Note: the PDK is modified. The flow below ran on ASAP7 with modified .lib files, in which the cells' delays, pin capacitances and power were randomly rescaled. The results are therefore not those of the original ASAP7. The other PDK files (.lef, .gds, wire RC) are unchanged.

--- src/rtl/in_cond_pkg.sv ---
// Shared types for the input conditioner: debounce FSM state encoding and counter width.
package in_cond_pkg;

    typedef enum logic [1:0] {
        STABLE_LO = 2'd0,
        WAIT_HI   = 2'd1,
        STABLE_HI = 2'd2,
        WAIT_LO   = 2'd3
    } state_e;

    localparam int unsigned CNT_W = 8;

endpackage

--- src/rtl/in_conditioner_if.sv ---
// Signal bundle between a pin source and the input conditioner.
// GLITCH_CNT exists only when IN_COND_GLITCH_CNT_EN is defined.
interface in_conditioner_if;
    import in_cond_pkg::*;

    logic             RAW_IN;
    logic             OUT;
    logic             RISE;
    logic             FALL;
`ifdef IN_COND_GLITCH_CNT_EN
    logic [CNT_W-1:0] GLITCH_CNT;
`endif

    modport master (
        output RAW_IN,
        input  OUT,
        input  RISE,
        input  FALL
`ifdef IN_COND_GLITCH_CNT_EN
        , input GLITCH_CNT
`endif
    );

    modport slave (
        input  RAW_IN,
        output OUT,
        output RISE,
        output FALL
`ifdef IN_COND_GLITCH_CNT_EN
        , output GLITCH_CNT
`endif
    );

endinterface

--- src/rtl/in_conditioner_sync_ff.sv ---
// Multi-flop synchroniser for an asynchronous single-bit level; resets to 0.
module sync_ff #(
    parameter int unsigned DEPTH = 2
) (
    input  logic clk,
    input  logic rst_n,
    input  logic d,
    output logic q
);

    logic [DEPTH-1:0] stage_q;
    logic [DEPTH-1:0] stage_d;

    always_comb begin
        stage_d = {stage_q[DEPTH-2:0], d};
    end

    always_ff @(posedge clk or negedge rst_n) begin
        if (!rst_n) begin
            stage_q <= '0;
        end else begin
            stage_q <= stage_d;
        end
    end

    assign q = stage_q[DEPTH-1];

endmodule

--- src/rtl/in_conditioner.sv ---
// Synchronise and debounce a raw pin level; emits registered OUT plus RISE/FALL pulses.
// Define IN_COND_GLITCH_CNT_EN to add the saturating rejected-transition counter GLITCH_CNT.
module in_conditioner
    import in_cond_pkg::*;
#(
    parameter int unsigned SYNC_STAGES     = 2,
    parameter int unsigned DEBOUNCE_CYCLES = 4
) (
    input  logic               CLK,
    input  logic               RST,
    in_conditioner_if.slave    io
);

    localparam logic [CNT_W-1:0] CNT_LAST = CNT_W'(DEBOUNCE_CYCLES - 1);

    logic             sync_q;
    state_e           state_q, state_d;
    logic [CNT_W-1:0] cnt_q, cnt_d;
    logic             out_q, out_d;
    logic             rise_q, rise_d;
    logic             fall_q, fall_d;

    sync_ff #(
        .DEPTH (SYNC_STAGES)
    ) u_sync (
        .clk   (CLK),
        .rst_n (RST),
        .d     (io.RAW_IN),
        .q     (sync_q)
    );

    always_comb begin
        state_d = state_q;
        cnt_d   = cnt_q;
        out_d   = out_q;
        rise_d  = 1'b0;
        fall_d  = 1'b0;
        unique case (state_q)
            STABLE_LO: begin
                if (sync_q) begin
                    state_d = WAIT_HI;
                    cnt_d   = CNT_W'(1);
                end else begin
                    cnt_d   = '0;
                end
            end
            WAIT_HI: begin
                if (!sync_q) begin
                    state_d = STABLE_LO;
                    cnt_d   = '0;
                end else if (cnt_q == CNT_LAST) begin
                    state_d = STABLE_HI;
                    cnt_d   = '0;
                    out_d   = 1'b1;
                    rise_d  = 1'b1;
                end else begin
                    cnt_d   = cnt_q + 1'b1;
                end
            end
            STABLE_HI: begin
                if (!sync_q) begin
                    state_d = WAIT_LO;
                    cnt_d   = CNT_W'(1);
                end else begin
                    cnt_d   = '0;
                end
            end
            WAIT_LO: begin
                if (sync_q) begin
                    state_d = STABLE_HI;
                    cnt_d   = '0;
                end else if (cnt_q == CNT_LAST) begin
                    state_d = STABLE_LO;
                    cnt_d   = '0;
                    out_d   = 1'b0;
                    fall_d  = 1'b1;
                end else begin
                    cnt_d   = cnt_q + 1'b1;
                end
            end
            default: begin
                state_d = STABLE_LO;
                cnt_d   = '0;
                out_d   = 1'b0;
            end
        endcase
    end

    always_ff @(posedge CLK or negedge RST) begin
        if (!RST) begin
            state_q <= STABLE_LO;
            cnt_q   <= '0;
            out_q   <= 1'b0;
            rise_q  <= 1'b0;
            fall_q  <= 1'b0;
        end else begin
            state_q <= state_d;
            cnt_q   <= cnt_d;
            out_q   <= out_d;
            rise_q  <= rise_d;
            fall_q  <= fall_d;
        end
    end

    assign io.OUT  = out_q;
    assign io.RISE = rise_q;
    assign io.FALL = fall_q;

`ifdef IN_COND_GLITCH_CNT_EN
    logic             glitch_evt;
    logic [CNT_W-1:0] glitch_cnt_q, glitch_cnt_d;

    // A glitch is a WAIT state falling back to its originating stable state.
    always_comb begin
        glitch_evt   = ((state_q == WAIT_HI) && !sync_q) ||
                       ((state_q == WAIT_LO) &&  sync_q);
        glitch_cnt_d = glitch_cnt_q;
        if (glitch_evt && (glitch_cnt_q != '1)) begin
            glitch_cnt_d = glitch_cnt_q + 1'b1;
        end
    end

    always_ff @(posedge CLK or negedge RST) begin
        if (!RST) begin
            glitch_cnt_q <= '0;
        end else begin
            glitch_cnt_q <= glitch_cnt_d;
        end
    end

    assign io.GLITCH_CNT = glitch_cnt_q;
`endif

endmodule

--- src/flat_wrapper.sv ---
// flat-port wrapper written by rule: the top's interface ports become plain ports
module in_conditioner_flat import in_cond_pkg::*;
#(
    parameter int unsigned SYNC_STAGES     = 2,
    parameter int unsigned DEBOUNCE_CYCLES = 4
)
  (CLK, RST, io_RAW_IN, io_OUT, io_RISE, io_FALL);
  in_conditioner_if io_i ();
  input  logic CLK;
  input  logic RST;
  input wire logic [$bits(io_i.RAW_IN)-1:0] io_RAW_IN;
  output wire logic [$bits(io_i.OUT)-1:0] io_OUT;
  output wire logic [$bits(io_i.RISE)-1:0] io_RISE;
  output wire logic [$bits(io_i.FALL)-1:0] io_FALL;
  assign io_i.RAW_IN = io_RAW_IN;
  assign io_OUT = io_i.OUT;
  assign io_RISE = io_i.RISE;
  assign io_FALL = io_i.FALL;
  in_conditioner #(.SYNC_STAGES(SYNC_STAGES), .DEBOUNCE_CYCLES(DEBOUNCE_CYCLES)) u_core (.CLK(CLK), .RST(RST), .io(io_i));
endmodule
--- config.mk ---
export PLATFORM = asap7
export DESIGN_NAME = in_conditioner_flat
export DESIGN_NICKNAME = d
export VERILOG_FILES = /design/src/rtl/in_cond_pkg.sv /design/src/rtl/in_conditioner_if.sv /design/src/rtl/in_conditioner_sync_ff.sv /design/src/rtl/in_conditioner.sv /design/src/flat_wrapper.sv
export SDC_FILE = /design/constraint.sdc
export NUM_CORES = 1
export LEC_CHECK = 0
export BC_NLDM_LIB_FILES = /design/modified/asap7sc7p5t_AO_RVT_FF_nldm_211120.lib /design/modified/asap7sc7p5t_INVBUF_RVT_FF_nldm_220122.lib /design/modified/asap7sc7p5t_OA_RVT_FF_nldm_211120.lib /design/modified/asap7sc7p5t_SIMPLE_RVT_FF_nldm_211120.lib /design/modified/asap7sc7p5t_SEQ_RVT_FF_nldm_220123.lib
export BUFFER_PORTS_ARGS = -buffer_cell BUFx2_ASAP7_75t_R
export CAP_MARGIN = 20
export CORE_MARGIN = 1.5
export CORE_UTILIZATION = 55
export CORNER = BC
export DETAILED_ROUTE_END_ITERATION = 12
export PLACE_DENSITY_LB_ADDON = 0.15
export SLEW_MARGIN = 20
export SYNTH_ARGS = -nofsm -noshare
export SYNTH_HDL_FRONTEND = slang
export SYNTH_SLANG_ARGS = --single-unit
--- constraint.sdc ---
# times in ps, capacitances in fF
create_clock -name CLK -period 255 [get_ports CLK]
set_input_delay 51 -clock CLK [delete_from_list [all_inputs] [get_ports CLK]]
set_output_delay 51 -clock CLK [all_outputs]
set_load 2 [all_outputs]
--- asap7_excerpts/config.mk ---
# Some lines of asap7/config.mk
# A value set with ?= is a default, which the design's own settings replace.
export DONT_USE_CELLS          = *x1p*_ASAP7* *xp*_ASAP7*
export DONT_USE_CELLS          += SDF* ICG*
export MIN_ROUTING_LAYER       ?= M2
export MIN_CLK_ROUTING_LAYER   ?= M4
export MAX_ROUTING_LAYER       ?= M7
--- asap7_excerpts/tech.lef ---
# Some lines of asap7/lef/asap7_tech_1x_201209.lef
LAYER M2
  TYPE ROUTING ;
  DIRECTION HORIZONTAL ;
  WIDTH 0.018 ;
  PITCH 0.045 0.036 ;
END M2
LAYER M3
  TYPE ROUTING ;
  DIRECTION VERTICAL ;
  PITCH 0.036 ;
  WIDTH 0.018 ;
END M3
LAYER M4
  TYPE ROUTING ;
  DIRECTION HORIZONTAL ;
  PITCH 0.048 ;
  WIDTH 0.024 ;
END M4
LAYER M5
  TYPE ROUTING ;
  DIRECTION VERTICAL ;
  PITCH 0.048 ;
  WIDTH 0.024 ;
END M5
LAYER M6
  TYPE ROUTING ;
  DIRECTION HORIZONTAL ;
  PITCH 0.064 ;
  WIDTH 0.032 ;
END M6
LAYER M7
  TYPE ROUTING ;
  DIRECTION VERTICAL ;
  PITCH 0.064 ;
  WIDTH 0.032 ;
  TYPE ROUTING ;
  DIRECTION VERTICAL ;
END M7
# Some lines of asap7/lef/asap7sc7p5t_28_R_1x_220121a.lef
SITE asap7sc7p5t
  CLASS CORE ;
  SIZE 0.054 BY 0.270 ;
END asap7sc7p5t
--- asap7_excerpts/setRC.tcl ---
# Some lines of asap7/setRC.tcl
# Resistance in kohm and capacitance in fF, per um of wire. Final timing uses extracted values instead.
set_layer_rc -layer M2 -resistance 4.62311E-02 -capacitance 1.84542E-01
set_layer_rc -layer M3 -resistance 3.63251E-02 -capacitance 1.53955E-01
set_layer_rc -layer M4 -resistance 2.03083E-02 -capacitance 1.89434E-01
set_layer_rc -layer M5 -resistance 1.93005E-02 -capacitance 1.71593E-01
set_layer_rc -layer M6 -resistance 1.18619E-02 -capacitance 1.76146E-01
set_layer_rc -layer M7 -resistance 1.25311E-02 -capacitance 1.47030E-01
set_wire_rc -signal -resistance 3.23151E-02 -capacitance 1.73323E-01
set_wire_rc -clock -resistance 5.13971E-02 -capacitance 1.44549E-01
--- asap7_excerpts/modified/cells.lib ---
/* Modified .lib (not the original ASAP7 values) */
/* An excerpt, not the whole library; the values are the modified ones that the flow read. Cells:
   for some kinds of gate, the type with the most total area after synthesis of the first run. It
   also covers part of the worst setup path after layout of the first run. Some of that path's arcs
   have their delay table, with only the index points near the path's slews and loads. Where several
   tables fit an arc's edges, the slowest sets its delay; tables that set no delay on this path are
   left out. The other tables are samples, cut to their first index points. All files have the units
   and conditions of the first. Other cells, attributes and tables are omitted. */
/* /design/modified/asap7sc7p5t_AO_RVT_FF_nldm_211120.lib (modified) */
library (asap7sc7p5t_AO_RVT_FF_nldm_211120) {
  delay_model : table_lookup;
  capacitive_load_unit (1,ff);
  leakage_power_unit : "1pW";
  time_unit : "1ps";
  voltage_unit : "1V";
  input_threshold_pct_fall : 50;
  input_threshold_pct_rise : 50;
  nom_voltage : 0.77;
  output_threshold_pct_fall : 50;
  output_threshold_pct_rise : 50;
  slew_lower_threshold_pct_fall : 10;
  slew_lower_threshold_pct_rise : 10;
  slew_upper_threshold_pct_fall : 90;
  slew_upper_threshold_pct_rise : 90;
  lu_table_template (delay_template_7x7_x1) {
    variable_1 : input_net_transition;
    variable_2 : total_output_net_capacitance;
  }
  cell (AOI221x1_ASAP7_75t_R) {
    area : 0.20412;
    leakage_power () {
      value : 63.65;
    }
    pin (Y) {
      direction : output;
      function : "(!A1 * !B1 * !C) + (!A1 * !B2 * !C) + (!A2 * !B1 * !C) + (!A2 * !B2 * !C)";
      max_capacitance : 46.08;
      timing () {
        related_pin : "A1";
        timing_sense : negative_unate;
        timing_type : combinational;
        cell_rise (delay_template_7x7_x1) {
          index_1 ("5, 10");
          index_2 ("0.72, 1.44");
          values ( \
            "9.95627, 12.667", \
            "10.9473, 13.6923" \
          );
        }
      }
    }
    pin (A1) {
      direction : input;
      capacitance : 0.917123;
    }
    pin (A2) {
      direction : input;
      capacitance : 0.873926;
    }
    pin (B1) {
      direction : input;
      capacitance : 0.919375;
    }
    pin (B2) {
      direction : input;
      capacitance : 0.880966;
    }
    pin (C) {
      direction : input;
      capacitance : 0.896141;
    }
  }
}
/* /design/modified/asap7sc7p5t_INVBUF_RVT_FF_nldm_220122.lib (modified) */
library (asap7sc7p5t_INVBUF_RVT_FF_nldm_211120) {
  lu_table_template (delay_template_7x7_x1) {
    variable_1 : input_net_transition;
    variable_2 : total_output_net_capacitance;
  }
  cell (BUFx6f_ASAP7_75t_R) {
    area : 0.1458;
    leakage_power () {
      value : 297.46;
    }
    pin (Y) {
      direction : output;
      function : "A";
      max_capacitance : 184.32;
      timing () {
        related_pin : "A";
        timing_sense : positive_unate;
        timing_type : combinational;
        cell_rise (delay_template_7x7_x1) {
          index_1 ("5, 10, 20");
          index_2 ("2.88, 5.76, 11.52");
          values ( \
            "9.94984, 11.4617, 14.0761", \
            "11.3521, 12.8563, 15.448", \
            "13.6085, 15.1301, 17.733" \
          );
        }
      }
    }
    pin (A) {
      direction : input;
      capacitance : 1.11985;
    }
  }
  cell (INVx1_ASAP7_75t_R) {
    area : 0.04374;
    leakage_power () {
      value : 37.5086;
    }
    pin (Y) {
      direction : output;
      function : "!A";
      max_capacitance : 46.08;
      timing () {
        related_pin : "A";
        timing_sense : negative_unate;
        timing_type : combinational;
        cell_rise (delay_template_7x7_x1) {
          index_1 ("5, 10");
          index_2 ("0.72, 1.44");
          values ( \
            "6.74396, 9.30826", \
            "8.66312, 11.4919" \
          );
        }
      }
    }
    pin (A) {
      direction : input;
      capacitance : 0.615344;
    }
  }
}
/* /design/modified/asap7sc7p5t_OA_RVT_FF_nldm_211120.lib (modified) */
library (asap7sc7p5t_OA_RVT_FF_nldm_211120) {
  lu_table_template (delay_template_7x7_x1) {
    variable_1 : input_net_transition;
    variable_2 : total_output_net_capacitance;
  }
  cell (OAI21x1_ASAP7_75t_R) {
    area : 0.11664;
    leakage_power () {
      value : 64.1022;
    }
    pin (Y) {
      direction : output;
      function : "(!A1 * !A2) + (!B)";
      max_capacitance : 46.08;
      timing () {
        related_pin : "A1";
        timing_sense : negative_unate;
        timing_type : combinational;
        cell_rise (delay_template_7x7_x1) {
          index_1 ("5, 10, 20");
          index_2 ("0.72, 1.44, 2.88");
          values ( \
            "6.55673, 8.20443, 11.3924", \
            "7.85139, 9.47324, 12.671", \
            "10.012, 12.0181, 15.4434" \
          );
        }
      }
    }
    pin (A1) {
      direction : input;
      capacitance : 1.43748;
    }
    pin (A2) {
      direction : input;
      capacitance : 1.25155;
    }
    pin (B) {
      direction : input;
      capacitance : 1.59951;
    }
  }
}
/* /design/modified/asap7sc7p5t_SIMPLE_RVT_FF_nldm_211120.lib (modified) */
library (asap7sc7p5t_SIMPLE_RVT_FF_nldm_250407) {
  lu_table_template (delay_template_7x7) {
    variable_1 : input_net_transition;
    variable_2 : total_output_net_capacitance;
  }
  power_lut_template (power_template_7x7) {
    variable_1 : input_transition_time;
    variable_2 : total_output_net_capacitance;
  }
  cell (AND2x4_ASAP7_75t_R) {
    area : 0.1458;
    pin (Y) {
      direction : output;
      function : "(A * B)";
      max_capacitance : 184.32;
      timing () {
        related_pin : "B";
        timing_sense : positive_unate;
        timing_type : combinational;
        cell_fall (delay_template_7x7) {
          index_1 ("20, 40");
          index_2 ("2.88, 5.76, 11.52");
          values ( \
            "15.6394, 17.5459, 20.8324", \
            "19.648, 21.6586, 25.0427" \
          );
        }
      }
    }
    pin (A) {
      direction : input;
      capacitance : 0.880066;
    }
    pin (B) {
      direction : input;
      capacitance : 0.848094;
    }
  }
  cell (AND4x1_ASAP7_75t_R) {
    area : 0.10206;
    cell_leakage_power : 51.7216;
    leakage_power () {
      value : 51.7216;
    }
    pin (Y) {
      direction : output;
      function : "(A * B * C * D)";
      max_capacitance : 46.08;
      internal_power () {
        related_pin : "D";
        rise_power (power_template_7x7) {
          index_1 ("5, 10");
          index_2 ("0.72, 1.44");
          values ( \
            "0.451566, 0.460121", \
            "0.439961, 0.448351" \
          );
        }
      }
    }
    pin (A) {
      direction : input;
      capacitance : 0.51292;
    }
    pin (B) {
      direction : input;
      capacitance : 0.47881;
    }
    pin (C) {
      direction : input;
      capacitance : 0.477447;
    }
    pin (D) {
      direction : input;
      capacitance : 0.491444;
    }
  }
  cell (NAND2x1_ASAP7_75t_R) {
    area : 0.08748;
    cell_leakage_power : 89.0878;
    leakage_power () {
      value : 89.0878;
    }
    pin (Y) {
      direction : output;
      function : "(!A) + (!B)";
      max_capacitance : 46.08;
      timing () {
        related_pin : "A";
        timing_sense : negative_unate;
        timing_type : combinational;
        cell_rise (delay_template_7x7) {
          index_1 ("5, 10, 20");
          index_2 ("0.72, 1.44");
          values ( \
            "10.3916, 13.0746", \
            "12.5879, 15.287", \
            "16.4744, 19.6858" \
          );
        }
      }
      internal_power () {
        related_pin : "B";
        rise_power (power_template_7x7) {
          index_1 ("5, 10, 20");
          index_2 ("0.72, 1.44, 2.88");
          values ( \
            "0.300431, 0.328468, 0.354121", \
            "0.274011, 0.298336, 0.326629", \
            "0.26467, 0.279222, 0.298745" \
          );
        }
      }
    }
    pin (A) {
      direction : input;
      capacitance : 1.18688;
    }
    pin (B) {
      direction : input;
      capacitance : 1.1886;
    }
  }
  cell (NOR2x1_ASAP7_75t_R) {
    area : 0.08748;
    cell_leakage_power : 45.8729;
    leakage_power () {
      value : 45.8729;
    }
    pin (Y) {
      direction : output;
      function : "(!A * !B)";
      max_capacitance : 46.08;
      timing () {
        related_pin : "A";
        timing_sense : negative_unate;
        timing_type : combinational;
        cell_rise (delay_template_7x7) {
          index_1 ("5, 10, 20");
          index_2 ("0.72, 1.44");
          values ( \
            "8.30596, 10.6185", \
            "9.79789, 12.1842", \
            "11.72, 14.5651" \
          );
        }
      }
    }
    pin (A) {
      direction : input;
      capacitance : 1.13302;
    }
    pin (B) {
      direction : input;
      capacitance : 1.14836;
    }
  }
  cell (OR2x2_ASAP7_75t_R) {
    area : 0.08748;
    cell_leakage_power : 111.071;
    leakage_power () {
      value : 111.071;
    }
    pin (Y) {
      direction : output;
      function : "(A) + (B)";
      max_capacitance : 92.16;
    }
    pin (A) {
      direction : input;
      capacitance : 0.556895;
    }
    pin (B) {
      direction : input;
      capacitance : 0.554881;
    }
  }
  cell (OR5x1_ASAP7_75t_R) {
    area : 0.11664;
    pin (Y) {
      direction : output;
      function : "(A) + (B) + (C) + (D) + (E)";
      max_capacitance : 46.08;
      timing () {
        related_pin : "A";
        timing_sense : positive_unate;
        timing_type : combinational;
        cell_fall (delay_template_7x7) {
          index_1 ("40, 80");
          index_2 ("5.76, 11.52");
          values ( \
            "52.7302, 68.247", \
            "60.7041, 76.5139" \
          );
        }
      }
    }
    pin (A) {
      direction : input;
      capacitance : 0.55032;
    }
    pin (B) {
      direction : input;
      capacitance : 0.506804;
    }
    pin (C) {
      direction : input;
      capacitance : 0.50486;
    }
    pin (D) {
      direction : input;
      capacitance : 0.505254;
    }
    pin (E) {
      direction : input;
      capacitance : 0.5448;
    }
  }
  cell (TIEHIx1_ASAP7_75t_R) {
    area : 0.04374;
    cell_leakage_power : 1.02917;
    leakage_power () {
      value : 1.02917;
    }
    pin (H) {
      direction : output;
      function : "1";
    }
  }
  cell (XNOR2x1_ASAP7_75t_R) {
    area : 0.17496;
    cell_leakage_power : 159.263;
    leakage_power () {
      value : 159.263;
    }
    pin (Y) {
      direction : output;
      function : "(A * B) + (!A * !B)";
      max_capacitance : 46.08;
    }
    pin (A) {
      direction : input;
      capacitance : 1.96703;
    }
    pin (B) {
      direction : input;
      capacitance : 1.98811;
    }
  }
  cell (XOR2x1_ASAP7_75t_R) {
    area : 0.17496;
    pin (Y) {
      direction : output;
      function : "(A * !B) + (!A * B)";
      max_capacitance : 46.08;
      timing () {
        related_pin : "B";
        timing_sense : positive_unate;
        timing_type : combinational;
        when : "!A";
        cell_fall (delay_template_7x7) {
          index_1 ("40, 80");
          index_2 ("0.72, 1.44, 2.88");
          values ( \
            "38.5095, 40.7553, 44.5322", \
            "49.0017, 51.3878, 55.3413" \
          );
        }
      }
    }
    pin (A) {
      direction : input;
      capacitance : 1.98953;
    }
    pin (B) {
      direction : input;
      capacitance : 1.9854;
    }
  }
}
/* /design/modified/asap7sc7p5t_SEQ_RVT_FF_nldm_220123.lib (modified) */
library (asap7sc7p5t_SEQ_RVT_FF_nldm_220123) {
  lu_table_template (delay_template_7x7) {
    variable_1 : input_net_transition;
    variable_2 : total_output_net_capacitance;
  }
  power_lut_template (passive_power_template_7x1) {
    variable_1 : input_transition_time;
  }
  cell (DFFASRHQNx1_ASAP7_75t_R) {
    area : 0.37908;
    leakage_power () {
      value : 152.537;
    }
    pin (QN) {
      direction : output;
      function : "IQN";
      max_capacitance : 46.08;
      timing () {
        related_pin : "CLK";
        timing_sense : non_unate;
        timing_type : rising_edge;
        cell_fall (delay_template_7x7) {
          index_1 ("10, 20");
          index_2 ("2.88, 5.76");
          values ( \
            "77.2712, 92.6798", \
            "81.7586, 97.168" \
          );
        }
      }
    }
    pin (CLK) {
      direction : input;
      capacitance : 0.483026;
      internal_power () {
        when : "(!D * !RESETN * !SETN * !QN)";
        rise_power (passive_power_template_7x1) {
          index_1 ("5, 10");
          values ( \
            "0.27429, 0.270321" \
          );
        }
      }
    }
    pin (D) {
      direction : input;
      capacitance : 0.598492;
    }
    pin (RESETN) {
      direction : input;
      capacitance : 0.770793;
    }
    pin (SETN) {
      direction : input;
      capacitance : 1.11788;
    }
    ff (IQN,IQNN) {
      clear : "!SETN";
      clocked_on : "CLK";
      next_state : "!D";
      preset : "!RESETN";
    }
  }
}
Results with the modified .lib:
# [Word level (Yosys, flattened, before mapping)]
# Cells that the tools add are included.
# Widths: inputs -> output; s select.
[totals] romBits=0 latch_bits=0 mem_count=0 mem_bits_rw=0 out_inout_bits=3 wordCells=46 in_bits=3 regBits=15
[classes] div=0 n_bitwise=0 reduce_logical=4 magnitude_cmp=0 muxes=23 n_mul=0 shift=0 n_addsub=1 n_eq_ne=12
[op_table] operator="$pmux 8 s4" count=1
[op_table] operator="$mux 8" count=3
[op_table] operator="$mux 2" count=6
[op_table] operator="$mux 1" count=11
[op_table] operator="$add 8x1->8 const B" count=1
[op_table] operator="$eq 8x2->1 const B" count=1
[op_table] operator="$ne 2x2->1 const B" count=4
[op_table] operator="$pmux 2 s4" count=1
[op_table] operator="$ne 3x2->1 const B" count=2
[op_table] operator="$reduce_and 5->1" count=1
[op_table] operator="$eq 2x2->1 const B" count=2
[op_table] operator="$ne 2x1->1 const B" count=2
[op_table] operator="$reduce_and 4->1" count=1
[op_table] operator="$eq 2x1->1 const B" count=1
[op_table] operator="$logic_not 2->1" count=1
[op_table] operator="$pmux 1 s2" count=1
[op_table] operator="$reduce_bool 2->1" count=1

# [Longest topological paths before layout]
# Gate-level depths: netlist of the first run.
[depth] ltp_word=4 ltp_mapped=5 ltp_nobuf=3

# [Modules after synthesis]
# From an unflattened synthesis of the first run, not the netlist that was laid out.
[hier_totals] cells_unflattened=63 area_unflattened_um2=10.046
[by_module_without_submodules] module="in_conditioner" instances=1 area_each_um2=9.098 seq_area_each_um2=4.928 cells_per_inst=58
[by_module_without_submodules] module="sync_ff" instances=1 area_each_um2=0.948 seq_area_each_um2=0.758 cells_per_inst=5

# [Least setup slack after synthesis of the first run]
# Ideal clock, no wire load.
[synth_path] path_kind="reg2reg" startpoint="reg u_core.u_sync.stage_q[1]" endpoint="reg u_core.cnt_q[4]" setup_time_ps=23.7 path_stages_with_launch=4 required_time_ps=231.3 setup_slack_ps=59.6 synth_period_minus_slack_ps=195.4 path_buffers=0 arrival_time_ps=171.7 path_cell_list="DFFASRHQNx1 XNOR2x1 NOR2x1 AND4x2"
[synth_via] elab_chain_len=2 word_cells_on_any_way=3 classes_between="mux: 3"
[synth_lines] item="from (decl)" line="in_conditioner_sync_ff.sv:11" source="logic [DEPTH-1:0] stage_q;"
[synth_lines] item="from (signal assigned)" line="in_conditioner_sync_ff.sv:22" source="stage_q <= stage_d;"
[synth_lines] item="$mux 8, on equally long branches" line="in_conditioner.sv:69, in_conditioner.sv:48"
[synth_lines] item="$pmux 8 s4 *" line="in_conditioner.sv:38" source="unique case (state_q)"
[synth_lines] item="via u_core.cnt_d[4]" line="in_conditioner.sv:18" source="logic [CNT_W-1:0] cnt_q, cnt_d;"
[synth_lines] item="to (signal assigned)" line="in_conditioner.sv:98" source="cnt_q <= cnt_d;"
[synth_lines] item="to (decl)" line="in_conditioner.sv:18"
# Mark *: on every way through the listed nets, which the timed path passes. The rest lies on a longest branch.
# A chain may end at the register's enable or synchronous reset.

# [Final worst setup path of the first run]
[layout_path] startpoint="reg u_core.cnt_q[1]" endpoint="reg u_core.cnt_q[5]"
[layout_via] elab_chain_len=4 word_cells_on_any_way=6 classes_between="add/sub: 1; eq/ne: 1; mux: 4"
[layout_lines] item="$add 8x1->8 / $eq 8x2->1 (equally long branches)"
[layout_lines] item="$mux 8 *" line="in_conditioner.sv:51, in_conditioner.sv:72"
[layout_lines] item="$mux 8, on equally long branches" line="in_conditioner.sv:69, in_conditioner.sv:48"
[layout_lines] item="$pmux 8 s4 *" line="in_conditioner.sv:38"
[layout_lines] item="via u_core.cnt_d[5]" line="in_conditioner.sv:18"
# Marked as above.

# [The excerpt's cells in the synthesized netlist of the first run]
[synth_cells_by_type] lib_cell="DFFASRHQNx1" count=15 area_um2=5.686
[synth_cells_by_type] lib_cell="AND4x1" count=6 area_um2=0.612
[synth_cells_by_type] lib_cell="NAND2x1" count=6 area_um2=0.525
[synth_cells_by_type] lib_cell="BUFx6f" count=3 area_um2=0.437
[synth_cells_by_type] lib_cell="INVx1" count=8 area_um2=0.350
[synth_cells_by_type] lib_cell="OR2x2" count=3 area_um2=0.262
[synth_cells_by_type] lib_cell="OAI21x1" count=2 area_um2=0.233
[synth_cells_by_type] lib_cell="OR5x1" count=2 area_um2=0.233
[synth_cells_by_type] lib_cell="AOI221x1" count=1 area_um2=0.204
[synth_cells_by_type] lib_cell="NOR2x1" count=2 area_um2=0.175
[synth_cells_by_type] lib_cell="XNOR2x1" count=1 area_um2=0.175
[synth_cells_by_type] lib_cell="XOR2x1" count=1 area_um2=0.175
[synth_cells_by_type] lib_cell="AND2x4" count=1 area_um2=0.146
[synth_cells_by_type] lib_cell="TIEHIx1" count=1 area_um2=0.044
[synth_cells_by_type] lib_cell="types not in the excerpt (12)" count=18 area_um2=1.983
[synth_cells_by_type] lib_cell="all cells" count=70 area_um2=11.241

# [Worst setup path after layout of the first run, arc by arc]
# Loads are pin plus wire capacitance. Wire resistance can move a delay away from a plain table lookup.
[layout_path_start] path_kind="reg2reg" launch_clk_at_ps=27.4
[layout_arcs] lib_cell="DFFASRHQNx1" pins="CLK -> QN" edges="rise -> fall" wire_delay_in_ps=0.0 in_slew_ps=17.5 fanout=6 output_load_fF=5.27 arc_delay_ps=93.1 out_arrival_ps=120.5
[layout_arcs] lib_cell="OR5x1" pins="A -> Y" edges="fall -> fall" wire_delay_in_ps=0.6 in_slew_ps=63.8 fanout=6 output_load_fF=6.87 arc_delay_ps=60.1 out_arrival_ps=181.2
[layout_arcs] lib_cell="XOR2x1" pins="B -> Y" edges="fall -> fall" wire_delay_in_ps=0.4 in_slew_ps=46.6 fanout=1 output_load_fF=0.91 arc_delay_ps=40.8 out_arrival_ps=222.4
[layout_arcs] lib_cell="AND2x4" pins="B -> Y" edges="fall -> fall" wire_delay_in_ps=0.0 in_slew_ps=28.3 fanout=1 output_load_fF=0.71 arc_delay_ps=15.8 out_arrival_ps=238.3
[layout_capture] arrival_time_ps=238.3 required_time_ps=279.4 setup_slack_ps=41.1

Results with the modified .lib:
==> results of run 1 <==
-- cell usage in the layout, fill, tap and decap left out, drive strengths merged --
cell type / instances
DFFASRHQN: 15
TIEHI: 15
BUF: 11
INV: 9
AND4: 7
NAND2: 6
AND2: 6
OR2: 3
OR4: 2
NOR2: 2
OR5: 2
OAI21: 2
XOR2: 2
OR3: 2
XNOR2: 1
OA21: 1
AND3: 1
AND5: 1
AOI21: 1
OA31: 1
AOI221: 1
-- per-stage QoR --
step                area, sq um  instances
floorplan                  11.9         84
global placement           12.7        119
detailed placement         12.7        119
CTS                        13.0        123
global route               13.0        123
finish                     13.0        123
-- power groups by stage --
stage	Combinational, W	Sequential [W]	Clock (W)
final	0.0000837	0.0000853	0.0000431
after global routing	0.0000873	0.0000861	0.0000481
after CTS	0.0000835	0.0000852	0.0000436
after detailed placement	0.0000830	0.0000865	0
after global placement	0.0000821	0.0000866	0
after floorplan	0.0000858	0.0000824	0
-- how the worst max path moves through the flow --
stage / end / cells past startpoint / slack (ps)
2_1_floorplan: u_core.cnt_q[4] / 3 / 60
3_3_place_gp: u_core.cnt_q[5] / 3 / 48
3_5_place_dp: u_core.cnt_q[5] / 3 / 47
4_1_cts: u_core.cnt_q[5] / 3 / 41
5_1_grt: u_core.cnt_q[4] / 3 / 36
6_report: u_core.cnt_q[5] / 3 / 41
-- final cells by class --
type / count / area share
clock buffer: 3 / 0.0168
clock inverter: 1 / 0.00448
inverter: 8 / 0.0269
multi-input combinational: 41 / 0.345
sequential: 15 / 0.437
tap: 32 / 0.0717
tie: 15 / 0.0504
timing repair buffer: 8 / 0.0482
-- state kept, by name, indices dropped and copies added, names as in the netlist --
name / cells
u_core.cnt_q: 8
u_core.state_q: 2
u_core.u_sync.stage_q: 2
u_core.io.FALL: 1
u_core.io.OUT: 1
u_core.io.RISE: 1
-- layer usage --
metal / GRT usage / part of all wire
M5: 0.0219 / 0.031
M7: 0 / 0
M6: 0 / 0
M4: 0.0158 / 0.099
M2: 0.0864 / 0.38
M3: 0.0729 / 0.48
-- cells by family after synthesis --
group                  count (synthesis)
flip-flops                            15
buffers and inverters                 13
AO/OA/AOI/OAI                          6
XOR/XNOR                               3
other                                  1
AND/OR/NAND/NOR                       32
==> flow_summary.yaml, run 1 <==
worst_setup_path:
  reg2reg_from: "u_core.cnt_q[1]"
  critPathMaxStageDelay_ps: 93
  reg2reg_to: "u_core.cnt_q[5]"
  rr_worst_depth: 3
  critical_path_class: "reg -> reg"
  cpMaxStageDelayCell: "DFFASRHQNx1"
  critPathArrivalTime_ps: 238
  path_buf_inv: 0
  crit_start: "u_core.cnt_q[1]"
  worst_setup_path_end_kind: "flip-flop"
  crit_path_max_fanout: 6
  start_kind: "flip-flop"
  rrSetupSlack_ps: 41
  required_ps: 279
  worstPathCellList: "OR5x1 -> XOR2x1 -> AND2x4"
  critical_path.top_delay_family: "flip-flops"
power:
  pwr-share-clk: 0.203
  p_sw_w: 0.0000875
  power_frac_seq: 0.402
  leakage_nw: 5.27
  intPower_w: 0.000125
  power_density_nw_per_um2: 16300
  power_w: 0.000212
  ir_drop_uv: 5820
  pwr-share-comb: 0.395
  switching_share: 0.412
timing:
  skew_ps: 1.88
  period_share: 0.839
  layout_setup_ws_ps: 41.1
  hold_ws_ps: 8.27
  drv_slew: 0
  hold_viol: 0
  rsz0062_at_grt: "false"
  period_needed_ps: 214
  max_freq_mhz: 4680
  slew_headroom: 0.745
  tns_ps: 0
  worst_slew_pin_slew_ps: 81.7
  setup_viol_count_final: 0
synthesis:
  synth_top_area_cell: "DFFASRHQNx1"
  ys_seq_area_frac: 0.506
  synth_comb_area_leader: "simple AND/OR/NAND/NOR gates"
  synth_compound_area_frac: 0.0778
  synthTopCellsByCount: "DFFASRHQNx1 (15), INVx1 (8), AND4x1 (6), NAND2x1 (6), AND2x2 (5)"
  yosys.area_share.simple: 0.276
  synthXorXnorAreaFrac: 0.0454
  synth_flop_cell: "DFFASRHQNx1"
  synth-adder-area-share: 0
  netlist_area_sq_um: 11.2
  async_flop_share: 1.00
  synth_area_leaders: "DFFASRHQNx1 (51%), AND4x1 (5.4%), NAND2x1 (4.7%), AND2x2 (3.9%), BUFx6f (3.9%)"
  synth.top_cell.area_share: 0.506
  yosysMostFrequentCell: "DFFASRHQNx1"
  ys_ff_latch: 15
  ys_types: 26
  yosysWarnings: 1
  synth_area_per_cell_sq_um: 0.161
  syn_inst: 70
layout:
  nNetsFinal: 95
  nFillCells: 93
  area_delta_synth_final_pct: 15.8
  regArea_sq_um: 5.69
  diodes: 0
  multi_input_area_sq_um: 4.49
  finish.utilization: 0.672
  layout-drive-gt1-share: 0.286
global_routing:
  grt_pass1_wl_um: 287
  grt_usage: 0.0399
  grt_pass1_vias: 632
  grt_overflow: 0
  grt_max_degree: 16
clock_network:
  clockRootBuffer: "BUFx2"
  cts_setup_buffers: 0
  clkSinkCount: 15
  h-tree-depth: 1
  tritoncts: "done"
  cts_hold_repair.buffers: 0
  cts.repair.resized: 0
  cts_buffer_depth: 2
  clk_latency_ps: 28
  numCtsBuffers: 3
  path_clk_slew_ps: 18
place:
  dp_hpwl_um: 119
  portBuffers: 5
  dp_slack_ps: 46.8
  place.gp.congestion: 0.486
route:
  drt_first_pass_iters: 3
  first_iter_violations: 20
  post-route-drc-count: 0
  wl_m4_um: 16
  post_drt_via_cell_ratio: 5.52
  routed_wirelength_um: 162
  dr_total_vias: 679
  wl_per_cell_um: 1.32
  ant_nets: 0
  dr_wl_m3_um: 78
  m2_length_um: 62
floorplan:
  die_w_um: 7.52
  core-area_sq_um: 19.4
  die_area_sq_um: 56.6
  ios: 6
  dieHeight_um: 7.52
  rows: 16
  start_util: 0.581
job:
  cap_violations: 0
hold_path:
  hp-class: "in -> async"
status:
  status: "completed"
Power figures use the tool's default switching activity.
==> inputs of run 2 (changes only) <==
Clock period 255 ps to 211 ps, I/O delays scaled along.
Results with the modified .lib:
==> flow_summary.yaml, run 2 (synthesized netlist as in run 1, its figures left out) <==
timing:
  slew_headroom: 0.799
  worst_slew_pin_slew_ps: 64.2
  rsz0062_at_grt: "false"
  tns_ps: 0
  hold_viol: 0
  period_share: 0.948
  skew_ps: 1.60
  hold_ws_ps: 10.5
  period_needed_ps: 200
  max_freq_mhz: 5000
  drv_slew: 0
  setup_viol_count_final: 0
global_routing:
  grt_max_degree: 16
  grt_overflow: 0
  grt_pass1_vias: 708
  grt_usage: 0.0404
  grt_pass1_wl_um: 300
route:
  wl_m4_um: 15
  dr_wl_m3_um: 89
  ant_nets: 0
  routed_wirelength_um: 166
  m2_length_um: 57
  post-route-drc-count: 0
  wl_per_cell_um: 1.27
  dr_total_vias: 697
  post_drt_via_cell_ratio: 5.32
  first_iter_violations: 26
  drt_first_pass_iters: 2
power:
  leakage_nw: 6.21
  pwr-share-comb: 0.440
  ir_drop_uv: 5710
  intPower_w: 0.000162
  power_frac_seq: 0.361
  switching_share: 0.395
  pwr-share-clk: 0.199
  power_density_nw_per_um2: 19500
  p_sw_w: 0.000106
floorplan:
  core-area_sq_um: 19.4
  dieHeight_um: 7.52
  die_w_um: 7.52
  rows: 16
  ios: 6
  die_area_sq_um: 56.6
  start_util: 0.581
layout:
  top_regs: "u_core.cnt_q: 8 flops, u_core.state_q: 2 flops, u_core.u_sync.stage_q: 2 flops"
  diodes: 0
  area_delta_synth_final_pct: 21.9
  layout-drive-gt1-share: 0.343
  multi_input_area_sq_um: 4.49
  regArea_sq_um: 5.69
  largest_register: "u_core.cnt_q"
  final_cell_mix: "DFFASRHQNx1 (15), TIEHIx1 (15), BUFx2 (11)"
  instances_no_fill: 131
  largest_register_ffs: 8
  nFillCells: 102
  nNetsFinal: 103
clock_network:
  clkSinkCount: 15
  numCtsBuffers: 3
  clk_latency_ps: 27
  clockRootBuffer: "BUFx2"
  cts_setup_buffers: 0
  tritoncts: "done"
  cts_buffer_depth: 2
  path_clk_slew_ps: 17
  h-tree-depth: 1
worst_setup_path:
  crit_path_max_fanout: 7
  worst_setup_path_end_kind: "flip-flop"
  start_kind: "flip-flop"
  critical_path_class: "reg -> reg"
  required_ps: 235
  critPathArrivalTime_ps: 224
place:
  dp_hpwl_um: 132
  dp.cells: 125
  portBuffers: 5
  place.gp.congestion: 0.504
job:
  cap_violations: 0
hold_path:
  hp-class: "in -> async"
status:
  status: "completed"
## run 2: final cells by class
class | count | area share
clock buffers | 4 | 0.0213
inverters | 8 | 0.0255
multi-input cells | 41 | 0.328
flip-flops and latches | 15 | 0.415
well taps | 32 | 0.0681
tie cells | 15 | 0.0479
repair buffers | 16 | 0.0947
## run 2: path summary, 6_finish.rpt
| kind | start | endpoint | slack (ps) | cells after the start |
|---|---|---|---|---|
| setup / recovery | u_core.cnt_q[0] | u_core.cnt_q[5] | 11 | 4 |
| hold / removal | RST | u_core.io.RISE | 10 | 2 |
| setup reg to reg | u_core.cnt_q[0] | u_core.cnt_q[5] | 11 | 4 |
| hold reg to reg | u_core.u_sync.stage_q[0] | u_core.u_sync.stage_q[1] | 51 | 1 |
| max in group asynchronous | RST | u_core.cnt_q[0] | 188 | 2 |
| min in group CLK | io_RAW_IN | u_core.u_sync.stage_q[0] | 13 | 2 |
## run 2: power by group through the flow
stage / sequential, W / clock, W / combinational (W)
after CTS: 0.0000969 / 0.0000542 / 0.000117
final: 0.0000966 / 0.0000534 / 0.000118
after global routing: 0.0000981 / 0.0000592 / 0.000123
after global placement: 0.0000983 / 0 / 0.000115
after floorplan: 0.0000996 / 0 / 0.000104
after detailed placement: 0.0000987 / 0 / 0.000116
## run 2: metrics by stage
| stage | setup WS [ps] | total power [W] | util | instance area, sq um |
|---|---|---|---|---|
| after floorplan | 15.6 | 0.000203 | - | 11.9 |
| after global placement | 18.7 | 0.000213 | 0.685 | 13.3 |
| after CTS | 11.9 | 0.000268 | 0.700 | 13.6 |
| after global routing | 9.42 | 0.000280 | 0.708 | 13.7 |
| after detailed placement | 15.6 | 0.000215 | 0.685 | 13.3 |
| final | 10.9 | 0.000268 | 0.708 | 13.7 |
## run 2: what timing repair did
| action | in CTS | in global routing |
|---|---|---|
| setup endpoints to repair | 0 | 0 |
| endpoints found under the hold margin | 0 | 3 |
| hold buffers | 0 | 2 |
| resized for setup | 0 | 0 |
## run 2: critical path, cell delays in order (launching register included)
cell and delay, ps:
DFFASRHQNx1 64, BUFx3 20, OR5x1 54, XOR2x1 41
AND2x4 15
## run 2: layer usage
metal	track usage	up-vias	part of all wire
M7	0	-	0
M6	0	0	0
M5	0.0102	0	0.018
M4	0.0172	6	0.090
M3	0.0881	29	0.54
M2	0.0801	389	0.34
M1	-	273	-
==> inputs of run 3 (changes only) <==
Settings changed: PLACE_DENSITY_LB_ADDON 0.15 to 0.2.
Results with the modified .lib:
==> flow_summary.yaml, run 3 (synthesized netlist as in run 1, its figures left out) <==
status:
  status: "finished with violations"
  violations: "negative hold slack"
worst_setup_path:
  worst_setup_path_end_kind: "flip-flop"
  critical_path.top_delay_family: "simple AND/OR/NAND/NOR gates"
  crit_path_max_fanout: 7
  critPathMaxStageDelay_ps: 63
  critPathArrivalTime_ps: 223
  critical_path_class: "reg -> reg"
  path_buf_inv: 1
  start_kind: "flip-flop"
  required_ps: 234
  cpMaxStageDelayCell: "DFFASRHQNx1"
  worstPathCellList: "BUFx3 -> OR5x1 -> XOR2x1 -> AND2x4"
layout:
  largest_register_ffs: 8
  largest_register: "u_core.cnt_q"
  nFillCells: 112
  stdcell_area_sq_um: 13.5
  final_cell_mix: "DFFASRHQNx1 (15), TIEHIx1 (15), BUFx3 (9)"
  layout-drive-gt1-share: 0.330
  area_delta_synth_final_pct: 20.5
  top_regs: "u_core.cnt_q: 8 flops, u_core.state_q: 2 flops, u_core.u_sync.stage_q: 2 flops"
  instances_no_fill: 129
  nNetsFinal: 101
  diodes: 0
timing:
  rsz0062_at_grt: "false"
  max_freq_mhz: 5010
  period_needed_ps: 200
  slew_headroom: 0.803
  drv_slew: 0
  layout_setup_ws_ps: 11.4
  tns_ps: 0
  skew_ps: 2.35
  hold_viol: 3
  worst_slew_pin_slew_ps: 63.1
  period_share: 0.946
  hold_ws_ps: -0.484
  setup_viol_count_final: 0
clock_network:
  clk_latency_ps: 27
  cts.repair.resized: 0
  numCtsBuffers: 3
  clockRootBuffer: "BUFx2"
  h-tree-depth: 1
  tritoncts: "done"
  cts_buffer_depth: 2
  clkSinkCount: 15
  cts_setup_buffers: 0
  cts_hold_repair.buffers: 0
  path_clk_slew_ps: 18
route:
  post_drt_via_cell_ratio: 5.37
  first_iter_violations: 8
  wl_m4_um: 17
  m2_length_um: 52
  drt_first_pass_iters: 2
  routed_wirelength_um: 161
  post-route-drc-count: 0
  ant_nets: 0
  wl_per_cell_um: 1.25
  dr_total_vias: 693
  dr_wl_m3_um: 86
floorplan:
  ios: 6
  rows: 16
  die_area_sq_um: 56.6
  die_w_um: 7.52
  start_util: 0.581
  dieHeight_um: 7.52
  core-area_sq_um: 19.4
global_routing:
  grt_pass1_vias: 702
  grt_max_degree: 16
  grt_usage: 0.0389
  grt_overflow: 0
  grt_pass1_wl_um: 288
place:
  dp_hpwl_um: 131
  dp.cells: 125
  portBuffers: 5
  place.gp.congestion: 0.484
  dp_slack_ps: 16.6
  dpl_cell_area_sq_um: 13.3
job:
  cap_violations: 0
power:
  ir_drop_uv: 6820
  leakage_nw: 6.10
  power_density_nw_per_um2: 19500
hold_path:
  hp-class: "in -> async"
[run 3: final timing paths]
path | depth (start not counted) | slack, ps | from | to
max reg2reg | 4 | 11 | u_core.cnt_q[0] | u_core.cnt_q[5]
min in group CLK | 1 | 2 | io_RAW_IN | u_core.u_sync.stage_q[0]
max in group asynchronous | 1 | 198 | RST | u_core.cnt_q[7]
min | 1 | -0.5 | RST | u_core.io.FALL
min reg2reg | 1 | 51 | u_core.u_sync.stage_q[0] | u_core.u_sync.stage_q[1]
max | 4 | 11 | u_core.cnt_q[0] | u_core.cnt_q[5]
[run 3: routing by layer]
| metal | track usage | share of wire | vias up |
|---|---|---|---|
| M7 | 0 | 0 | - |
| M5 | 0.0153 | 0.031 | 0 |
| M6 | 0 | 0 | 0 |
| M1 | - | - | 269 |
| M2 | 0.0768 | 0.32 | 383 |
| M4 | 0.0144 | 0.11 | 6 |
| M3 | 0.0827 | 0.53 | 35 |
[run 3: final cells by class]
| class | instances | area [sq um] | area share |
|---|---|---|---|
| flip-flops and latches | 15 | 5.69 | 0.420 |
| multi-input cells | 41 | 4.49 | 0.332 |
| repair buffers | 14 | 1.15 | 0.0850 |
| well taps | 32 | 0.933 | 0.0689 |
| tie cells | 15 | 0.656 | 0.0484 |
| inverters | 8 | 0.350 | 0.0258 |
| clock buffers | 3 | 0.219 | 0.0161 |
| clock inverters | 1 | 0.0583 | 0.00431 |
[run 3: where the power goes]
group / internal, W / switching (W)
combinational: 0.0000582 / 0.0000589
clock: 0.0000179 / 0.0000333
sequential: 0.0000815 / 0.0000148
total: 0.000158 / 0.000107
[run 3: worst register-to-register path, stage delays in order (launching register included)]
cell	delay (ps)
DFFASRHQNx1	63
BUFx3	19
OR5x1	55
XOR2x1	42
AND2x4	16
[run 3: metrics by stage]
stage	utilization	total power (W)
floorplan	-	0.000203
global placement	0.685	0.000213
detailed placement	0.685	0.000215
CTS	0.700	0.000265
global route	0.700	0.000275
finish	0.700	0.000265
